$ cat src/rtl/alu_rr_arbiter_if.sv
// alu_rr_arbiter_if: request, response and ALU-side signals of the shared-ALU arbiter
interface alu_rr_arbiter_if #(
    parameter int DW  = 4,
    parameter int OPW = 3,
    parameter int RW  = 8
);
    logic           req0_valid, req0_ready, req1_valid, req1_ready;
    logic [DW-1:0]  req0_a, req0_b, req1_a, req1_b;
    logic [OPW-1:0] req0_op, req1_op;
    logic [DW-1:0]  alu_a, alu_b;
    logic [OPW-1:0] alu_op;
    logic [RW-1:0]  alu_result;
    logic           rsp0_valid, rsp0_ready, rsp1_valid, rsp1_ready;
    logic [RW-1:0]  rsp0_data, rsp1_data;

    modport slave (
        input  req0_valid, req0_a, req0_b, req0_op,
        input  req1_valid, req1_a, req1_b, req1_op,
        input  alu_result, rsp0_ready, rsp1_ready,
        output req0_ready, req1_ready, alu_a, alu_b, alu_op,
        output rsp0_valid, rsp0_data, rsp1_valid, rsp1_data
    );

    modport master (
        output req0_valid, req0_a, req0_b, req0_op,
        output req1_valid, req1_a, req1_b, req1_op,
        output alu_result, rsp0_ready, rsp1_ready,
        input  req0_ready, req1_ready, alu_a, alu_b, alu_op,
        input  rsp0_valid, rsp0_data, rsp1_valid, rsp1_data
    );
endinterface

$ cat src/rtl/alu_rr_arbiter.sv
// alu_rr_arbiter: round-robin sharing of one combinational ALU between two requesters
module alu_rr_arbiter #(
    parameter int DW  = 4,
    parameter int OPW = 3,
    parameter int RW  = 8
) (
    input logic              clk,
    input logic              rst_n,
    alu_rr_arbiter_if.slave  bus
);
    typedef enum logic [1:0] {IDLE, EXEC, RESP} state_t;

    state_t         state_q, state_d;
    logic           last_q, last_d, owner_q, owner_d;
    logic           v0_q, v0_d, v1_q, v1_d;
    logic [DW-1:0]  a_q, a_d, b_q, b_d;
    logic [OPW-1:0] op_q, op_d;
    logic [RW-1:0]  d0_q, d0_d, d1_q, d1_d;
    logic           gnt0, gnt1;

    // grant only in IDLE; on contention the requester that did not win last time goes first
    always_comb begin
        gnt0 = rst_n && state_q == IDLE && bus.req0_valid && (!bus.req1_valid || last_q);
        gnt1 = rst_n && state_q == IDLE && bus.req1_valid && (!bus.req0_valid || !last_q);
    end

    // next-state: latch operands on accept, capture ALU result after EXEC, release on response handshake
    always_comb begin
        state_d = state_q;
        last_d  = last_q;
        owner_d = owner_q;
        a_d     = a_q;
        b_d     = b_q;
        op_d    = op_q;
        v0_d    = v0_q;
        v1_d    = v1_q;
        d0_d    = d0_q;
        d1_d    = d1_q;
        if (gnt0 || gnt1) begin
            state_d = EXEC;
            owner_d = gnt1;
            last_d  = gnt1;
            a_d     = gnt1 ? bus.req1_a  : bus.req0_a;
            b_d     = gnt1 ? bus.req1_b  : bus.req0_b;
            op_d    = gnt1 ? bus.req1_op : bus.req0_op;
        end
        if (state_q == EXEC) begin
            state_d = RESP;
            v0_d    = !owner_q;
            v1_d    = owner_q;
            d0_d    = owner_q ? d0_q : bus.alu_result;
            d1_d    = owner_q ? bus.alu_result : d1_q;
        end
        if (state_q == RESP && (owner_q ? bus.rsp1_ready : bus.rsp0_ready)) begin
            state_d = IDLE;
            v0_d    = 1'b0;
            v1_d    = 1'b0;
        end
    end

    // state and output registers; reset discards any in-flight operation
    always_ff @(posedge clk or negedge rst_n) begin
        if (!rst_n) begin
            state_q <= IDLE;
            last_q  <= 1'b1;
            owner_q <= 1'b0;
            a_q     <= '0;
            b_q     <= '0;
            op_q    <= '0;
            v0_q    <= 1'b0;
            v1_q    <= 1'b0;
            d0_q    <= '0;
            d1_q    <= '0;
        end else begin
            state_q <= state_d;
            last_q  <= last_d;
            owner_q <= owner_d;
            a_q     <= a_d;
            b_q     <= b_d;
            op_q    <= op_d;
            v0_q    <= v0_d;
            v1_q    <= v1_d;
            d0_q    <= d0_d;
            d1_q    <= d1_d;
        end
    end

    assign bus.req0_ready = gnt0;
    assign bus.req1_ready = gnt1;
    assign bus.alu_a      = a_q;
    assign bus.alu_b      = b_q;
    assign bus.alu_op     = op_q;
    assign bus.rsp0_valid = v0_q;
    assign bus.rsp1_valid = v1_q;
    assign bus.rsp0_data  = d0_q;
    assign bus.rsp1_data  = d1_q;
endmodule

$ cat src/flat_wrapper.sv
// flat-port wrapper written by rule: the top's interface ports become plain ports
module alu_rr_arbiter_flat 
#(
    parameter int DW  = 4,
    parameter int OPW = 3,
    parameter int RW  = 8
)
  (clk, rst_n, bus_req0_valid, bus_req0_a, bus_req0_b, bus_req0_op, bus_req1_valid, bus_req1_a, bus_req1_b, bus_req1_op, bus_alu_result, bus_rsp0_ready, bus_rsp1_ready, bus_req0_ready, bus_req1_ready, bus_alu_a, bus_alu_b, bus_alu_op, bus_rsp0_valid, bus_rsp0_data, bus_rsp1_valid, bus_rsp1_data);
  alu_rr_arbiter_if #(.DW(DW), .OPW(OPW), .RW(RW)) bus_i ();
  input logic clk;
  input logic rst_n;
  input wire logic [$bits(bus_i.req0_valid)-1:0] bus_req0_valid;
  input wire logic [$bits(bus_i.req0_a)-1:0] bus_req0_a;
  input wire logic [$bits(bus_i.req0_b)-1:0] bus_req0_b;
  input wire logic [$bits(bus_i.req0_op)-1:0] bus_req0_op;
  input wire logic [$bits(bus_i.req1_valid)-1:0] bus_req1_valid;
  input wire logic [$bits(bus_i.req1_a)-1:0] bus_req1_a;
  input wire logic [$bits(bus_i.req1_b)-1:0] bus_req1_b;
  input wire logic [$bits(bus_i.req1_op)-1:0] bus_req1_op;
  input wire logic [$bits(bus_i.alu_result)-1:0] bus_alu_result;
  input wire logic [$bits(bus_i.rsp0_ready)-1:0] bus_rsp0_ready;
  input wire logic [$bits(bus_i.rsp1_ready)-1:0] bus_rsp1_ready;
  output wire logic [$bits(bus_i.req0_ready)-1:0] bus_req0_ready;
  output wire logic [$bits(bus_i.req1_ready)-1:0] bus_req1_ready;
  output wire logic [$bits(bus_i.alu_a)-1:0] bus_alu_a;
  output wire logic [$bits(bus_i.alu_b)-1:0] bus_alu_b;
  output wire logic [$bits(bus_i.alu_op)-1:0] bus_alu_op;
  output wire logic [$bits(bus_i.rsp0_valid)-1:0] bus_rsp0_valid;
  output wire logic [$bits(bus_i.rsp0_data)-1:0] bus_rsp0_data;
  output wire logic [$bits(bus_i.rsp1_valid)-1:0] bus_rsp1_valid;
  output wire logic [$bits(bus_i.rsp1_data)-1:0] bus_rsp1_data;
  assign bus_i.req0_valid = bus_req0_valid;
  assign bus_i.req0_a = bus_req0_a;
  assign bus_i.req0_b = bus_req0_b;
  assign bus_i.req0_op = bus_req0_op;
  assign bus_i.req1_valid = bus_req1_valid;
  assign bus_i.req1_a = bus_req1_a;
  assign bus_i.req1_b = bus_req1_b;
  assign bus_i.req1_op = bus_req1_op;
  assign bus_i.alu_result = bus_alu_result;
  assign bus_i.rsp0_ready = bus_rsp0_ready;
  assign bus_i.rsp1_ready = bus_rsp1_ready;
  assign bus_req0_ready = bus_i.req0_ready;
  assign bus_req1_ready = bus_i.req1_ready;
  assign bus_alu_a = bus_i.alu_a;
  assign bus_alu_b = bus_i.alu_b;
  assign bus_alu_op = bus_i.alu_op;
  assign bus_rsp0_valid = bus_i.rsp0_valid;
  assign bus_rsp0_data = bus_i.rsp0_data;
  assign bus_rsp1_valid = bus_i.rsp1_valid;
  assign bus_rsp1_data = bus_i.rsp1_data;
  alu_rr_arbiter #(.DW(DW), .OPW(OPW), .RW(RW)) u_core (.clk(clk), .rst_n(rst_n), .bus(bus_i));
endmodule
$ cat config.mk
export PLATFORM = ihp-sg13g2
export DESIGN_NAME = alu_rr_arbiter_flat
export DESIGN_NICKNAME = d
export VERILOG_FILES = /design/src/rtl/alu_rr_arbiter_if.sv /design/src/rtl/alu_rr_arbiter.sv /design/src/flat_wrapper.sv
export SDC_FILE = /design/constraint.sdc
export NUM_CORES = 1
export LEC_CHECK = 0
export ABC_AREA = 1
export BUFFER_PORTS_ARGS = -buffer_cell sg13g2_buf_1
export CAP_MARGIN = 5
export CORE_UTILIZATION = 49
export CTS_CLUSTER_DIAMETER = 50
export DETAILED_ROUTE_END_ITERATION = 6
export GPL_ROUTABILITY_DRIVEN = 0
export GPL_TIMING_DRIVEN = 0
export HOLD_SLACK_MARGIN = 0.05
export PLACE_DENSITY = 0.84
export SLEW_MARGIN = 10
export SYNTH_ARGS = -nofsm -noshare
export SYNTH_HDL_FRONTEND = slang
export SYNTH_SLANG_ARGS = --single-unit
$ cat constraint.sdc
create_clock -name clk -period 0.9 [get_ports clk]
set_input_delay 0.18 -clock clk [delete_from_list [all_inputs] [get_ports clk]]
set_output_delay 0.18 -clock clk [all_outputs]
set_load 0.05 [all_outputs]
[Yosys cells after proc, flatten, opt, wreduce, memory -nomap -nowiden]
Index checks and enable logic that the tools add are counted.
Storage, ports and cells
  output and inout port bits: 31
  register bits after elaboration: 33
  logic and storage cells: 42
  input port bits: 36
Cells by class
  reduce and logical (&&, ||, !) cells: 18
  muxes and demuxes: 11
  bitwise logic cells: 1
  eq/ne operators: 2
Operators by type and width (count)
  $mux W4: 2
  $logic_and A1 B1 Y1: 6
  $mux W2: 3
  $mux W1: 5
  $logic_not A1 Y1: 4
  $reduce_and A2 Y1: 2
  $logic_or A1 B1 Y1: 3
  $mux W3: 1
  $reduce_bool A3 Y1: 1
  $eq A2 B1 Y1 const B: 1
  $eq A2 B2 Y1 const B: 1
  $logic_not A2 Y1: 1
  $reduce_bool A2 Y1: 1
  $not A1 Y1: 1

[Logic depth before layout (Yosys ltp)]
Gate-level depths: netlist of the first run.
  word-level depth: 8
  mapped depth: 8

[Worst setup path before layout of the first run]
Ideal clock, no wire load.
  path kind: flip-flop to flip-flop
  from: register u_core.state_q[0]
  to: register u_core.last_q
  data required time: 768 ps
  setup slack: -52 ps
  library setup time: 132 ps
  cell stages (with the launch flop): 6
  arrival: 820 ps
  cells stage by stage: dfrbpq_1 nor3_2 nand2_1 buf_2 inv_1 a21oi_1
Between the ends
  cells in the longest elaborated chain, start to end: 5
Ends and longest elaborated chain
  start: declaration: line alu_rr_arbiter.sv:13  | state_t state_q, state_d;
  start signal: assignment: line alu_rr_arbiter.sv:75  | state_q <= state_d;
  $logic_not A2 Y1 *: line alu_rr_arbiter.sv:24  | gnt1 = rst_n && state_q == IDLE && bus.req1_valid && (!bus.req0_valid || !last_q);
  $logic_and A1 B1 Y1 * (3 in a row): line alu_rr_arbiter.sv:24
  via bus_req1_ready: line flat_wrapper.sv:24  | output wire logic [$bits(bus_i.req1_ready)-1:0] bus_req1_ready;
  $logic_or A1 B1 Y1: line alu_rr_arbiter.sv:39  | if (gnt0 || gnt1) begin
  end signal: assignment: line alu_rr_arbiter.sv:76  | last_q <= last_d;
  end: declaration: line alu_rr_arbiter.sv:14  | logic last_q, last_d, owner_q, owner_d;
Mark *: on every way through the listed nets, which the timed path passes. The rest lies on a longest branch.
A chain may end at the register's enable or synchronous reset.

[Final worst setup path of the first run]
  from: input port rst_n
  to: output port bus_req0_ready
Between the ends
  cells in the longest elaborated chain, start to end: 3
Ends and longest elaborated chain
  start: declaration: line flat_wrapper.sv:11  | input logic rst_n;
  $logic_and A1 B1 Y1 (3 in a row): line alu_rr_arbiter.sv:23  | gnt0 = rst_n && state_q == IDLE && bus.req0_valid && (!bus.req1_valid || last_q);
  end: declaration: line flat_wrapper.sv:23  | output wire logic [$bits(bus_i.req0_ready)-1:0] bus_req0_ready;
Every way passes these cells.

==> flow_summary_export.csv, run 1 <==
group,metric,value,unit
outcome,outcome,"finished, violations left",
outcome,violations,"negative setup slack",
clock_tree,clkTransAtPathRegs,40,ps
critical_path,crit_arrival,890,ps
floorplan,dieHeight,110,um
floorplan,row_count,19,
job,drv_cap,0,
critical_path,critPathLaunchType,"input port",
critical_path,crit_family,"buffers and inverters",
placed_design,dp.final_hpwl,4.98,mm
yosys,synth_cells,183,
critical_path,timing.rr.end,"u_core.bus.alu_b[0]",
timing,relSlewSlack,90.2,%
clock_tree,cts_tree,"built",
min_path,hold_depth,3,
timing,finClkSkew,5.06,ps
final_layout,drive_gt1_share,16.7,%
detailed_routing,vias_per_cell,5.18,
final_layout,fin_nets,325,
critical_path,crit_type,"in2out",
yosys,synth_fp_nets,219,
critical_path,r2r_start,"u_core.state_q[0]",
floorplan,initial_utilization,51.8,%
yosys,netlist_area,2780,um2
power,p_seq_share,48.2,%
grt,grt_max_degree,9,
detailed_routing,wl,6.76,mm
clock_tree,cts_root_buffer,"buf_4",
min_path,hold_path_class,"in2reg",
yosys,ys_types,14,
detailed_routing,drc,0,
floorplan,die_x,110,um
timing,maxSlewViolCount,0,
grt,antenna_found_initial,0,
critical_path,reg2regPathDepth,8,
yosys,yosysTopAreaCell,"dfrbpq_1",
yosys,yosysWarnings,1,
clock_tree,clk_path_buf_depth,2,
critical_path,cp.depth,8,
power,combPwrFrac,40.3,%
timing,finalSetupViolCount,27,
floorplan,die-area,12200,um2
power,p_leak,0.117,uW
final_layout,fin_area,3910,um2
clock_tree,cts_buffers,9,
timing,fmax,933,MHz
timing,rsz0062_at_grt,"yes",
timing,worst_pin_slew,245,ps
clock_tree,cts.sinks,33,
timing,hold_viol_final,0,
final_layout,area_growth_syn_to_layout,40.4,%
yosys,yosysTopAreaCellShare,58.1,%
detailed_routing,ant_nets,0,
final_layout,diodes,0,
critical_path,regToRegSetupSlack,-140,ps
detailed_routing,vias,1524,
critical_path,crit_slowest_cell,"nor3_2",
grt,grt_pass1_wl,10.2,mm
critical_path,cp_num_buf_inv,6,
critical_path,max_stage_delay,170,ps
yosys,synth_area_leaders,"dfrbpq_1 58%, nand2_1 13%, nand3_1 7.2%, inv_1 6.1%, o21ai_1 5.9%",
floorplan,tapCellCount,0,
critical_path,endpoint,"bus_req0_ready",
timing,finalCriticalPeriod,1070,ps
timing,finalCritPeriodShare,119,%
detailed_routing,drtIter0Drc,79,
timing,setup_slack,-171,ps
placed_design,numPortBuffers,66,
detailed_routing,dr.pass1.iters,4,
yosys,avgSynthCellArea,15.2,um2
power,peakVddDrop,0.0164,V
yosys,synth_seq_cells,33,
critical_path,cp.required,720,ps
critical_path,critical_path.cell_chain,"buf_2, buf_8, inv_1, nor3_2, buf_2, nand2_2, inv_2, buf_8",
power,sw_frac_of_total,37.2,%
clock_tree,htreeDepth,3,
timing,drv_fanout,0,
critical_path,crit_fanout,8,
grt,grt_pass1_vias,1517,
final_layout,post-route-util,72.7,%
grt,grt-ovfl-total,0,
power,p_int,4130,uW
floorplan,io_pins,67,
critical_path,end_kind,"output pin",
critical_path,cp-startpoint,"rst_n",
detailed_routing,routedWlPerCell,23.0,um
clock_tree,insertion_delay,220,ps
grt,grtUsageTotal,7.75,%
yosys,ys_seq_area_share,58.1,%
floorplan,coreArea,5380,um2
placed_design,placed_area,3360,um2
power,clockPowerShare,11.5,%
power,powerDensity,1680,nW/um2
power,p_sw,2450,uW
==> what timing repair did <==
action                                  in CTS  in global routing
pin swaps                                   22                  9
endpoints found under the setup margin      33                 31
resized for setup                           41                  9
hold buffers                                 0                  0
setup buffers                               16                  3
gates cloned                                 0                  0
==> area by class of cell <==
type | instances | area [um2]
Buffer | 6 | 67.1
Clock buffer | 9 | 131
Clock inverter | 7 | 38.1
Fill cell | 264 | 1470
Inverter | 31 | 192
Multi-Input combinational cell | 112 | 980
Sequential cell | 33 | 1620
Timing Repair Buffer | 96 | 882
==> cell usage after synthesis (all sizes together) <==
cell type and number:
buf 7, a21oi 5, nor2 4, nor2b 1, nand3 22, nand2b 11
nor3 1, dfrbpq 33, inv 31, o21ai 18, nand2 50
==> worst reg2reg max path, delay by kind of cell (launching register included) <==
kind	cells	stage delay, ps
DFF	1	190
buffers and inverters	4	370
and+or+nand+nor	3	280
AOI/OAI and AO/OA	1	80
==> power by group through the flow <==
stage               clock (uW)  sequential, uW  combinational, uW
global route               826            3220               2850
CTS                        753            3170               2590
global placement             0            3160               2200
detailed placement           0            3180               2310
finish                     754            3170               2650
floorplan                    0            4140                674
==> how the worst min path moves through the flow <==
stage / slack [ps] / end / from
after floorplan: 280 / u_core.bus.alu_a[0] / rst_n
after global placement: 280 / u_core.bus.rsp1_valid / u_core.bus.rsp1_valid
after detailed placement: 280 / u_core.bus.rsp1_data[0] / u_core.bus.rsp1_data[0]
after CTS: 140 / u_core.bus.rsp1_data[0] / bus_alu_result[0]
after global routing: 140 / u_core.bus.rsp1_data[0] / bus_alu_result[0]
final: 150 / u_core.bus.rsp1_data[0] / bus_alu_result[0]
==> cell families (layout without fill, tap and decap cells) <==
family                 after synthesis  count (layout)  synth area share [%]
AO/OA/AOI/OAI                       23              23                  7.69
buffers and inverters               38             149                  8.21
AND/OR/NAND/NOR                     89              89                  26.0
flip-flops                          33              33                  58.1
==> stage by stage <==
| stage | setup TNS, ps | total power (uW) | hold slack [ps] | instances | setup WS [ps] |
|---|---|---|---|---|---|
| detailed placement | -13730 | 5490 | 280 | 262 | -678 |
| global route | -4360 | 6900 | 140 | 294 | -224 |
| finish | -2260 | 6580 | 145 | 294 | -171 |
| global placement | -24730 | 5370 | 276 | 249 | -1020 |
| floorplan | 0 | 4810 | 277 | 183 | 31.2 |
| CTS | -1590 | 6510 | 141 | 292 | -141 |
==> placed cells by master (no fill, tap or decap) <==
master    netlist  layout
a21oi_1         4       3
a21oi_2         1       2
buf_1           2      83
buf_16          0       2
buf_2           5      10
buf_4           0       9
buf_8           0       7
dfrbpq_1       33      32
dfrbpq_2        0       1
inv_1          31      33
inv_2           0       3
inv_4           0       1
inv_8           0       1
nand2_1        48      39
nand2_2         2      11
nand2b_1       11      11
nand3_1        22      22
nor2_1          4       3
nor2_2          0       1
nor2b_1         1       1
nor3_2          1       1
o21ai_1        18      18
==> state kept, by name, summed over array words and instances, names as in the netlist <==
name	cells
u_core.bus.alu_a	4
u_core.bus.rsp0_data	8
u_core.bus.alu_b	4
u_core.state_q	2
u_core.bus.rsp0_valid	1
u_core.bus.alu_op	3
u_core.last_q	1
u_core.bus.rsp1_data	8
u_core.owner_q	1
u_core.bus.rsp1_valid	1
==> routing by layer <==
| layer | track usage [%] | routed length [um] | vias to the layer above |
|---|---|---|---|
| Metal5 | 0 | 0 | - |
| Metal3 | 9.61 | 2430 | 50 |
| Metal1 | - | - | 814 |
| Metal4 | 0 | 219 | 0 |
| Metal2 | 23.2 | 4110 | 660 |
No activity file was read; power rests on OpenSTA's default activity.
==> run 2: changes to the inputs <==
Settings changed: GPL_TIMING_DRIVEN 0 to not set.
==> flow_summary_export.csv, run 2 (synthesized netlist as in run 1, its figures left out) <==
group,metric,value,unit
outcome,outcome,"finished, violations left",
outcome,violations,"negative setup slack",
detailed_routing,wl,6.52,mm
timing,finalSetupViolCount,19,
timing,drv_fanout,0,
min_path,hold_path_class,"in2reg",
critical_path,cp.required,720,ps
floorplan,io_pins,67,
clock_tree,holdBufCountCts,0,
detailed_routing,dr.pass1.iters,4,
timing,maxSlewViolCount,0,
final_layout,drive_gt1_share,20.3,%
power,peakVddDrop,0.0124,V
clock_tree,htreeDepth,3,
detailed_routing,drtIter0Drc,63,
power,powerDensity,1690,nW/um2
floorplan,dieHeight,110,um
timing,finalCritPeriodShare,119,%
floorplan,die-area,12200,um2
critical_path,cp_num_buf_inv,3,
detailed_routing,vias_per_cell,5.06,
grt,grt_pass1_vias,1488,
critical_path,critPathLaunchType,"flop",
critical_path,crit_fanout,4,
final_layout,fin_nets,326,
timing,rsz0062_at_grt,"yes",
timing,hold_viol_final,0,
detailed_routing,drc,0,
final_layout,fill_cells,244,
critical_path,r2r_start,"u_core.state_q[0]",
detailed_routing,vias,1493,
timing,fmax,931,MHz
timing,worst_pin_slew,254,ps
grt,grt-ovfl-total,0,
floorplan,initial_utilization,51.8,%
critical_path,crit_family,"buffers and inverters",
placed_design,dp.final_hpwl,4.66,mm
clock_tree,clkTransAtPathRegs,40,ps
critical_path,end_kind,"output pin",
critical_path,max_stage_delay,190,ps
clock_tree,insertion_delay,220,ps
critical_path,critical_path.cell_chain,"nor3_2, buf_2, nand2_2, inv_2, buf_8",
final_layout,final_common_cell,"buf_1",
grt,grt_pass1_wl,9.53,mm
critical_path,crit_arrival,890,ps
timing,finClkSkew,5.05,ps
detailed_routing,ant_nets,0,
grt,antenna_found_initial,0,
min_path,min_from,"bus_alu_result[5]",
timing,finalCriticalPeriod,1070,ps
timing,whs,134,ps
critical_path,crit_slowest_cell,"dfrbpq_2",
placed_design,numPortBuffers,66,
grt,grtUsageTotal,7.36,%
floorplan,coreArea,5380,um2
timing,setup_slack,-174,ps
critical_path,cp-startpoint,"u_core.state_q[0]",
critical_path,crit_type,"reg2out",
placed_design,pre_cts_ws,-88.7,ps
job,drv_cap,0,
final_layout,diodes,0,
grt,grt_max_degree,9,
timing,relSlewSlack,89.9,%
clock_tree,cts.sinks,33,
clock_tree,cts_tree,"built",
power,p_leak,0.120,uW
floorplan,row_count,19,
clock_tree,cts_buffers,9,
detailed_routing,routedWlPerCell,22.1,um
floorplan,tapCellCount,0,
final_layout,final_cell_mix,"87 x buf_1, 33 x inv_1, 31 x dfrbpq_1",
clock_tree,cts_root_buffer,"buf_4",
final_layout,area_growth_syn_to_layout,40.4,%
clock_tree,clk_path_buf_depth,2,
floorplan,die_x,110,um
[run 2: cell types whose count changed in the layout (fill, tap and decap cells not counted), moves of 2 or more]
cell     delta
nand2_2    +11
buf_16      -2
buf_2       -5
nand2_1    -11
buf_1       +4
buf_4       +3
[run 2: final timing paths]
path                                           end  slack [ps]  cells after the start
setup / recovery                    bus_req0_ready        -170                      5
hold / removal             u_core.bus.rsp1_data[5]         130                      3
setup reg to reg               u_core.bus.alu_a[3]         -80                      6
hold reg to reg                u_core.bus.alu_a[1]         290                      2
max in group asynchronous  u_core.bus.rsp0_data[0]         250                      3
min in group asynchronous      u_core.bus.alu_b[2]         360                      2
[run 2: cell type report]
| class | count | area [um2] | area share [%] |
|---|---|---|---|
| inverter | 31 | 181 | 4.64 |
| multi-input combinational | 112 | 1030 | 26.3 |
| timing repair buffer | 103 | 909 | 23.3 |
| clock buffer | 9 | 131 | 3.34 |
| clock inverter | 7 | 38.1 | 0.975 |
| sequential | 33 | 1620 | 41.5 |
[run 2: routing by layer]
layer | GRT usage (%) | up-vias | routed length (um)
Metal3 | 9.46 | 37 | 2230
Metal4 | 0 | 5 | 232
Metal2 | 21.7 | 634 | 4030
Metal5 | 0 | - | 24
Metal1 | - | 817 | -
[run 2: stage by stage]
step           TNS (ps)  cells  power [uW]  utilization (%)  cell area [um2]
4_1_cts            -263    293        6360             69.3             3730
2_1_floorplan         0    183        4810                -             2790
3_5_place_dp       -940    270        5540             64.8             3480
6_report           -904    295        6610             72.7             3910
5_1_grt           -2540    295        6940             72.7             3910
3_3_place_gp       -608    270        5480             64.8             3480
[run 2: repair_timing]
action,in CTS,in global routing
setup endpoints to repair,22,32
setup buffers,11,5
gates resized for setup,9,36
pin swaps,7,13
[run 2: power by group]
part,switching (uW),internal [uW]
clock,360,389
combinational,1860,800
sequential,253,2950
[run 2: tightest hold or removal path, stage by stage]
cell	delay, ps
buf_1	50
inv_1	40
o21ai_1	60
==> run 3: changes to the inputs <==
Settings changed: PLACE_DENSITY 0.84 to 0.81.
==> flow_summary_export.csv, run 3 (synthesized netlist as in run 1, its figures left out) <==
group,metric,value,unit
clock_tree,insertion_delay,220,ps
grt,grt_pass1_wl,9.62,mm
floorplan,die-area,12200,um2
floorplan,tapCellCount,0,
detailed_routing,drc,0,
final_layout,fin_nets,324,
critical_path,max_stage_delay,190,ps
timing,maxSlewViolCount,0,
grt,grt-ovfl-total,0,
placed_design,pre_cts_ws,-86.4,ps
critical_path,crit_slowest_cell,"dfrbpq_2",
final_layout,multiInputGateArea,954,um2
power,peakVddDrop,0.0115,V
power,p_int,4010,uW
critical_path,cp.required,720,ps
timing,rsz0062_at_grt,"yes",
outcome,outcome,"finished, violations left",
clock_tree,clkTransAtPathRegs,40,ps
grt,antenna_found_initial,0,
clock_tree,holdBufCountCts,0,
timing,fmax,966,MHz
power,p_seq_share,50.1,%
timing,setup_slack,-135,ps
min_path,min_to,"u_core.bus.rsp0_data[7]",
detailed_routing,dr.pass1.iters,4,
final_layout,diodes,0,
timing,finalCriticalPeriod,1030,ps
detailed_routing,drtIter0Drc,54,
final_layout,drive_gt1_share,13.0,%
min_path,hold_depth,3,
timing,finClkSkew,4.98,ps
final_layout,area_growth_syn_to_layout,34.7,%
power,p_leak,0.121,uW
floorplan,row_count,19,
critical_path,regToRegSetupSlack,-100,ps
critical_path,r2r_start,"u_core.state_q[1]",
critical_path,crit_fanout,3,
floorplan,coreArea,5380,um2
placed_design,dp.final_hpwl,4.90,mm
grt,grt_util_metal2,20.6,%
clock_tree,htreeDepth,3,
power,clockPowerShare,11.8,%
floorplan,die_x,110,um
timing,finalCritPeriodShare,115,%
clock_tree,cts_root_buffer,"buf_4",
timing,hold_viol_final,0,
grt,grt_pass1_vias,1494,
grt,metal4_usage,0,%
detailed_routing,ant_nets,0,
clock_tree,cts_tree,"built",
grt,grt_max_degree,9,
critical_path,cp-startpoint,"u_core.state_q[1]",
min_path,hold_path_class,"in2reg",
timing,tns,-1200,ps
final_layout,post-route-util,69.7,%
timing,whs,149,ps
critical_path,crit_type,"reg2out",
placed_design,placed_area,3460,um2
floorplan,initial_utilization,51.8,%
timing,drv_fanout,0,
timing,worst_pin_slew,247,ps
critical_path,timing.rr.end,"u_core.bus.alu_a[0]",
grt,grtUsageTotal,7.29,%
final_layout,fin_area,3750,um2
final_layout,fill_cells,280,
power,powerDensity,1690,nW/um2
critical_path,critPathLaunchType,"flop",
clock_tree,cts.sinks,33,
clock_tree,clk_path_buf_depth,2,
critical_path,end_kind,"output pin",
timing,finalSetupViolCount,13,
grt,use_metal3,9.96,%
detailed_routing,vias,1432,
final_layout,final_cell_mix,"86 x buf_1, 46 x nand2_1, 35 x inv_1",
critical_path,critical_path.cell_chain,"nor3_2, nand2_1, buf_2, inv_2, buf_8",
job,drv_cap,0,
floorplan,dieHeight,110,um
timing,relSlewSlack,90.2,%
outcome,violations,"negative setup slack",
floorplan,io_pins,67,
min_path,min_from,"bus_alu_result[7]",
placed_design,numPortBuffers,66,
final_layout,final_common_cell,"buf_1",
detailed_routing,wl,6.09,mm
critical_path,reg2regPathDepth,7,
power,p_sw,2330,uW
critical_path,crit_arrival,850,ps
clock_tree,cts_buffers,9,
final_layout,ff_latch_area,1620,um2
power,sw_frac_of_total,36.7,%
detailed_routing,routedWlPerCell,20.8,um
power,combPwrFrac,38.1,%
grt,busiest_layer,"Metal2",
detailed_routing,vias_per_cell,4.89,
run 3: changes by cell type in the layout (fill, tap and decap cells not counted), moves of 2 or more:
cell / previous run / this run
inv_1: 33 / 35
nand2_2: 22 / 4
nand2_1: 28 / 46
buf_8: 8 / 4
buf_2: 5 / 9
run 3: routing by layer:
layer / wire length, um / up-vias
Metal1: - / 806
Metal2: 3700 / 620
Metal3: 2340 / 6
Metal4: 42 / 0
Metal5: 0 / -
run 3: stage by stage:
stage	cells	power [uW]
floorplan	183	4810
finish	293	6340
global route	293	6650
detailed placement	267	5540
CTS	296	6350
global placement	267	5470
run 3: worst max path at each step:
| stage | to | slack, ps | depth (start not counted) |
|---|---|---|---|
| final | bus_req1_ready | -130 | 5 |
| after global routing | bus_req0_ready | -200 | 5 |
| after CTS | bus_req1_ready | -90 | 5 |
| after detailed placement | u_core.bus.alu_op[0] | -90 | 8 |
| after global placement | u_core.bus.alu_op[0] | -60 | 8 |
| after floorplan | bus_req1_ready | 30 | 4 |
run 3: power groups by stage:
stage | Combinational (uW) | Clock [uW] | Sequential [uW]
after floorplan | 674 | 0 | 4140
final | 2410 | 747 | 3180
after CTS | 2410 | 760 | 3190
after global routing | 2600 | 817 | 3230
after detailed placement | 2340 | 0 | 3190
after global placement | 2290 | 0 | 3180
run 3: critical path: cells and delay by family (launching register included):
| kind | cells | cell delay (ps) |
|---|---|---|
| flip-flops | 1 | 190 |
| AND/OR/NAND/NOR | 2 | 230 |
| buffers and inverters | 3 | 220 |
run 3: repair_timing:
item	4_1_cts	5_1_grt
endpoints found under the setup margin	8	32
setup buffers	13	0
resized for setup	8	5
pin swaps	3	0
run 3: cell type report:
type,count,share of cell area (%)
flip-flops and latches,33,43.3
multi-input cells,112,25.5
repair buffers,101,22.1
inverters,31,4.65
clock buffers,9,3.49
clock inverters,7,1.02
